**src/rtl/npu_tile_loader.sv**
```systemverilog
// npu_tile_loader: fetches one NxN tile of signed activations from a
// synchronous-read image memory, holds it on `tile`, starts the systolic
// array, waits for a fresh `sa_done` rising level and reports `tile_done`.
module npu_tile_loader #(
   parameter int N     = 10,
   parameter int DW    = 16,
   parameter int AW    = 16,
   parameter int IMG_W = 64
) (
   input  logic                          clk,
   input  logic                          rst,
   input  logic                          req,
   input  logic [AW-1:0]                 base_addr,
   output logic                          busy,
   output logic                          mem_rd_en,
   output logic [AW-1:0]                 mem_addr,
   input  logic [DW-1:0]                 mem_rd_data,
   output logic [N-1:0][N-1:0][DW-1:0]   tile,
   output logic                          sa_start,
   input  logic                          sa_done,
   output logic                          tile_done
);

   localparam int CW = (N > 1) ? $clog2(N) : 1;

   typedef enum logic [2:0] {
      S_IDLE,
      S_FETCH,
      S_DRAIN,
      S_START,
      S_WAIT_SA,
      S_FINISH
   } state_t;

   state_t          state_reg;
   state_t          state_next;

   logic [AW-1:0]   base_reg;
   logic [AW-1:0]   row_base_reg;
   logic [CW-1:0]   r_reg;
   logic [CW-1:0]   c_reg;
   logic [CW-1:0]   wr_r_reg;
   logic [CW-1:0]   wr_c_reg;
   logic            wr_valid_reg;
   logic            done_seen_low_reg;
   logic            last_read;

   assign last_read = (r_reg == CW'(N-1)) && (c_reg == CW'(N-1));

   // State register
   always_ff @(posedge clk or posedge rst) begin
      if (rst) begin
         state_reg <= S_IDLE;
      end else begin
         state_reg <= state_next;
      end
   end

   // Next-state logic; a done level only counts after it has been seen low
   always_comb begin
      state_next = state_reg;
      case (state_reg)
         S_IDLE:    if (req) state_next = S_FETCH;
         S_FETCH:   if (last_read) state_next = S_DRAIN;
         S_DRAIN:   state_next = S_START;
         S_START:   state_next = S_WAIT_SA;
         S_WAIT_SA: if (sa_done && done_seen_low_reg) state_next = S_FINISH;
         S_FINISH:  state_next = S_IDLE;
         default:   state_next = S_IDLE;
      endcase
   end

   // Outputs decoded from the current state
   always_comb begin
      busy      = (state_reg != S_IDLE);
      mem_rd_en = (state_reg == S_FETCH);
      mem_addr  = '0;
      if (state_reg == S_FETCH) begin
         mem_addr = base_reg + row_base_reg + AW'(c_reg);
      end
      sa_start  = (state_reg == S_START);
      tile_done = (state_reg == S_FINISH);
   end

   // Base latch and row/column walk; row offset grows by the stride on each row wrap
   always_ff @(posedge clk or posedge rst) begin
      if (rst) begin
         base_reg     <= '0;
         row_base_reg <= '0;
         r_reg        <= '0;
         c_reg        <= '0;
      end else begin
         if (state_reg == S_IDLE) begin
            if (req) begin
               base_reg     <= base_addr;
               row_base_reg <= '0;
               r_reg        <= '0;
               c_reg        <= '0;
            end
         end else if (state_reg == S_FETCH) begin
            if (c_reg == CW'(N-1)) begin
               c_reg        <= '0;
               r_reg        <= r_reg + 1'b1;
               row_base_reg <= row_base_reg + AW'(IMG_W);
            end else begin
               c_reg <= c_reg + 1'b1;
            end
         end
      end
   end

   // Delay the tile index by one cycle to line up with the memory read latency
   always_ff @(posedge clk or posedge rst) begin
      if (rst) begin
         wr_valid_reg <= 1'b0;
         wr_r_reg     <= '0;
         wr_c_reg     <= '0;
      end else begin
         wr_valid_reg <= (state_reg == S_FETCH);
         wr_r_reg     <= r_reg;
         wr_c_reg     <= c_reg;
      end
   end

   // Tile storage: returned word written bit-exact; untouched elements keep old values
   always_ff @(posedge clk or posedge rst) begin
      if (rst) begin
         tile <= '0;
      end else if (wr_valid_reg) begin
         tile[wr_r_reg][wr_c_reg] <= mem_rd_data;
      end
   end

   // Track that sa_done has been low since this run's start pulse
   always_ff @(posedge clk or posedge rst) begin
      if (rst) begin
         done_seen_low_reg <= 1'b0;
      end else if (state_reg == S_START) begin
         done_seen_low_reg <= 1'b0;
      end else if ((state_reg == S_WAIT_SA) && !sa_done) begin
         done_seen_low_reg <= 1'b1;
      end
   end

endmodule

```
**config.mk**
```make
export PLATFORM = ihp-sg13g2
export DESIGN_NAME = npu_tile_loader
export DESIGN_NICKNAME = d
export VERILOG_FILES = /design/src/rtl/npu_tile_loader.sv
export SDC_FILE = /design/constraint.sdc
export NUM_CORES = 2
export LEC_CHECK = 0
export ABC_AREA = 1
export BUFFER_PORTS_ARGS = -buffer_cell sg13g2_buf_2
export CORE_AREA = 20 20 542 545
export DETAILED_ROUTE_END_ITERATION = 16
export DIE_AREA = 0 0 562 565
export PLACE_DENSITY = 0.64
export SLEW_MARGIN = 40
export SYNTH_ARGS = -nofsm -noshare
export SYNTH_HDL_FRONTEND = slang
export SYNTH_SLANG_ARGS = --single-unit
export TNS_END_PERCENT = 5
```
**constraint.sdc**
```tcl
create_clock -name clk -period 85.4 [get_ports clk]
set_input_delay 17.08 -clock clk [delete_from_list [all_inputs] [get_ports clk]]
set_output_delay 17.08 -clock clk [all_outputs]
set_load 0.01 [all_outputs]
```
==> impl_metrics.env <==
export IMPL_avgSynthCellArea_um2=19.55
export IMPL_ir_drop_uv=1202
export IMPL_clock_fmax_mhz=51.55
export IMPL_grt_max_degree=17
export IMPL_initial_core_util=0.4220
export IMPL_grt_setup_unrepaired="no"
export IMPL_cts_htree_levels=5
export IMPL_grt_usage=0.1422
export IMPL_setup_ws_ps=66000
export IMPL_metal2_length_um=175800
export IMPL_clock_sinks=1647
export IMPL_die_y_um=565
export IMPL_setup_worst_path_end_class="async pin"
export IMPL_required_ps=85690
export IMPL_rows=138
export IMPL_grt_overflow_total=0
export IMPL_via_count=53830
export IMPL_critPathLaunchType="input port"
export IMPL_routed_wl_metal4_um=14680
export IMPL_cts_tree="built"
export IMPL_area_growth_pct=25.92
export IMPL_drc=0
export IMPL_clock_skew_ps=16.18
export IMPL_clk_latency_ps=460
export IMPL_final_antenna_net_count=0
export IMPL_synthMuxAreaShare=0.001896
export IMPL_p_per_area_mw_per_mm2=16.63
export IMPL_drtIter0Drc=3655
export IMPL_port_buffer_count=1655
export IMPL_p_leak_nw=9175
export IMPL_synthFlopType="dfrbpq_1"
export IMPL_postSynthRegisterBits=1647
export IMPL_cts_clk_slew_worst_paths_ps=20
export IMPL_dr_wl_metal3_um=175800
export IMPL_worst_path_max_fanout=8
export IMPL_synth_comb_area_leader="compound AO/OA/AOI/OAI gates"
export IMPL_grt_antenna_before_repair=0
export IMPL_dieWidth_um=562
export IMPL_via_per_inst=6.596
export IMPL_fill_cells=14450
export IMPL_cts_root_buffer="buf_16"
export IMPL_ys_top_cells_by_count="nand2_1 (1732), dfrbpq_1 (1647), o21ai_1 (1626)"
export IMPL_min_period_over_period=0.2271
export IMPL_synth_area_mm2=0.1149
export IMPL_drv_cap=0
export IMPL_grt_pass1_vias=53000
export IMPL_yosys_area_top_type="dfrbpq_1"
export IMPL_yosys_warnings=1
export IMPL_drv_fanout=2
export IMPL_die_area_mm2=0.3175
export IMPL_synth_most_common_cell="nand2_1"
export IMPL_synth_fp_nets=5911
export IMPL_nets=8183
export IMPL_fin_tns_setup_ps=0
export IMPL_n_tap_cell=0
export IMPL_cts_max_path_buffers=4
export IMPL_outcome="complete, but fails checks"
export IMPL_ys_types=29
export IMPL_core_area_mm2=0.2722
export IMPL_synthCells=5875
export IMPL_ios=1656
export IMPL_largest_reg_flops=1600
export IMPL_hold_violations=0
export IMPL_dp_hpwl_um=296500
export IMPL_hp_class="reg -> reg"
export IMPL_ys_seq_area_frac=0.7025
export IMPL_min_period_ps=19400
export IMPL_worstMarginPinSlew_ps=1202
export IMPL_cts_made_buffers=255
export IMPL_dr_pass1_iters=5
export IMPL_setup_worst_path_class="in -> async"
export IMPL_routedWlPerCell_um=45.00
export IMPL_crit_arrival_ps=19680
export IMPL_failed_checks="fanout limit"
export IMPL_postCtsSetupBuffers=0
export IMPL_pre_cts_ws_ps=65480
export IMPL_grt_pass1_wl_um=498300
export IMPL_synth_area_leaders="dfrbpq_1 (70%), o21ai_1 (13%), nand2_1 (11%), buf_1 (3.8%), inv_1 (0.34%)"
export IMPL_ctsHoldBuffers=0
export IMPL_max_slew_margin=0.5207
export IMPL_netlist_area_leader_share=0.7025
export IMPL_setup_violations=0
export IMPL_yosys_area_share_xor_xnor=0.002401
export IMPL_cts_resized_gates=0
export IMPL_synth_compound_area_frac=0.1306
export IMPL_place_congestion=0.6645
export IMPL_drive_gt1_frac=0.2400
export IMPL_routed_wl_um=367200
export IMPL_drv_slew=0
export IMPL_synth_simple_gate_area_share=0.1193
cells in the final DEF, fill, tap and decap left out, types with 4 or more instances in the layout:
cell      instances
nand2_1        1732
buf_2          1655
dfrbpq_1       1647
o21ai_1        1626
buf_1           976
buf_16          269
inv_1            73
nor3_1           37
a21oi_1          25
nor2_1           21
nand2_2          19
nand3_1          13
xor2_1           12
mux2_1           12
nor2b_1           9
xnor2_1           7
nor2_2            6
nor4_1            5
nand2b_1          4
worst max-delay path, stage by stage:
cell	delay, ps
buf_2	70
inv_1	110
buf_1	250
buf_1	250
buf_1	290
buf_1	250
buf_1	220
buf_1	240
buf_1	260
buf_1	250
buf_1	200
buf_1	210
cell type report:
class / count / area [um2] / share of cell area
Antenna cell: 1 / 5.443 / 0.00003764
Timing Repair Buffer: 2631 / 22100 / 0.1528
Sequential cell: 1647 / 80680 / 0.5579
Multi-Input combinational cell: 3537 / 29210 / 0.2020
Clock inverter: 1 / 5.443 / 0.00003764
Inverter: 75 / 417.3 / 0.002885
Clock buffer: 269 / 12200 / 0.08437
power by group:
part	switching [mW]	internal, mW
Combinational	0.222	0.152
Clock	0.234	0.458
Sequential	0.108	1.22
Total	0.564	1.83
through the flow:
| step | cell area (um2) | instances | utilization | hold slack, ps | total power [mW] |
|---|---|---|---|---|---|
| after detailed placement | 132400 | 7890 | 0.4865 | 198.0 | 1.703 |
| after CTS | 144600 | 8160 | 0.5314 | 159.1 | 2.390 |
| after global routing | 144600 | 8160 | 0.5314 | 156.1 | 2.464 |
| after floorplan | 114900 | 5875 | - | 193.0 | 1.552 |
| final | 144600 | 8161 | 0.5314 | 203.2 | 2.404 |
| after global placement | 132400 | 7890 | 0.4865 | 197.6 | 1.695 |
routing by layer:
layer | GRT usage | part of all wire | vias to the layer above
Metal1 | - | - | 25170
Metal2 | 0.3243 | 0.48 | 27020
Metal3 | 0.2468 | 0.48 | 1601
Metal4 | 0.003734 | 0.040 | 43
Metal5 | 0.0009374 | 0.0028 | -
final timing paths:
check / from / to / slack, ps / depth (start not counted)
hold reg to reg: r_reg[1] / wr_r_reg[1] / 200 / 0
hold / removal: r_reg[1] / wr_r_reg[1] / 200 / 0
setup reg to reg: wr_valid_reg / tile[1444] / 82380 / 8
max in group clk: c_reg[2] / mem_addr[15] / 66080 / 17
setup / recovery: rst / tile[1577] / 66000 / 12
min in group asynchronous: rst / tile[827] / 17150 / 3
kinds of logic (layout without fill, tap and decap cells):
| kind of cell | Yosys count | after routing |
|---|---|---|
| AOI/OAI and AO/OA | 1653 | 1653 |
| xor gates and xnor gates | 19 | 19 |
| buffers and inverters | 691 | 2976 |
| DFF | 1647 | 1647 |
| muxes | 12 | 12 |
| other | 0 | 1 |
| and+or+nand+nor | 1853 | 1853 |
No activity file was read; power rests on OpenSTA's default activity.
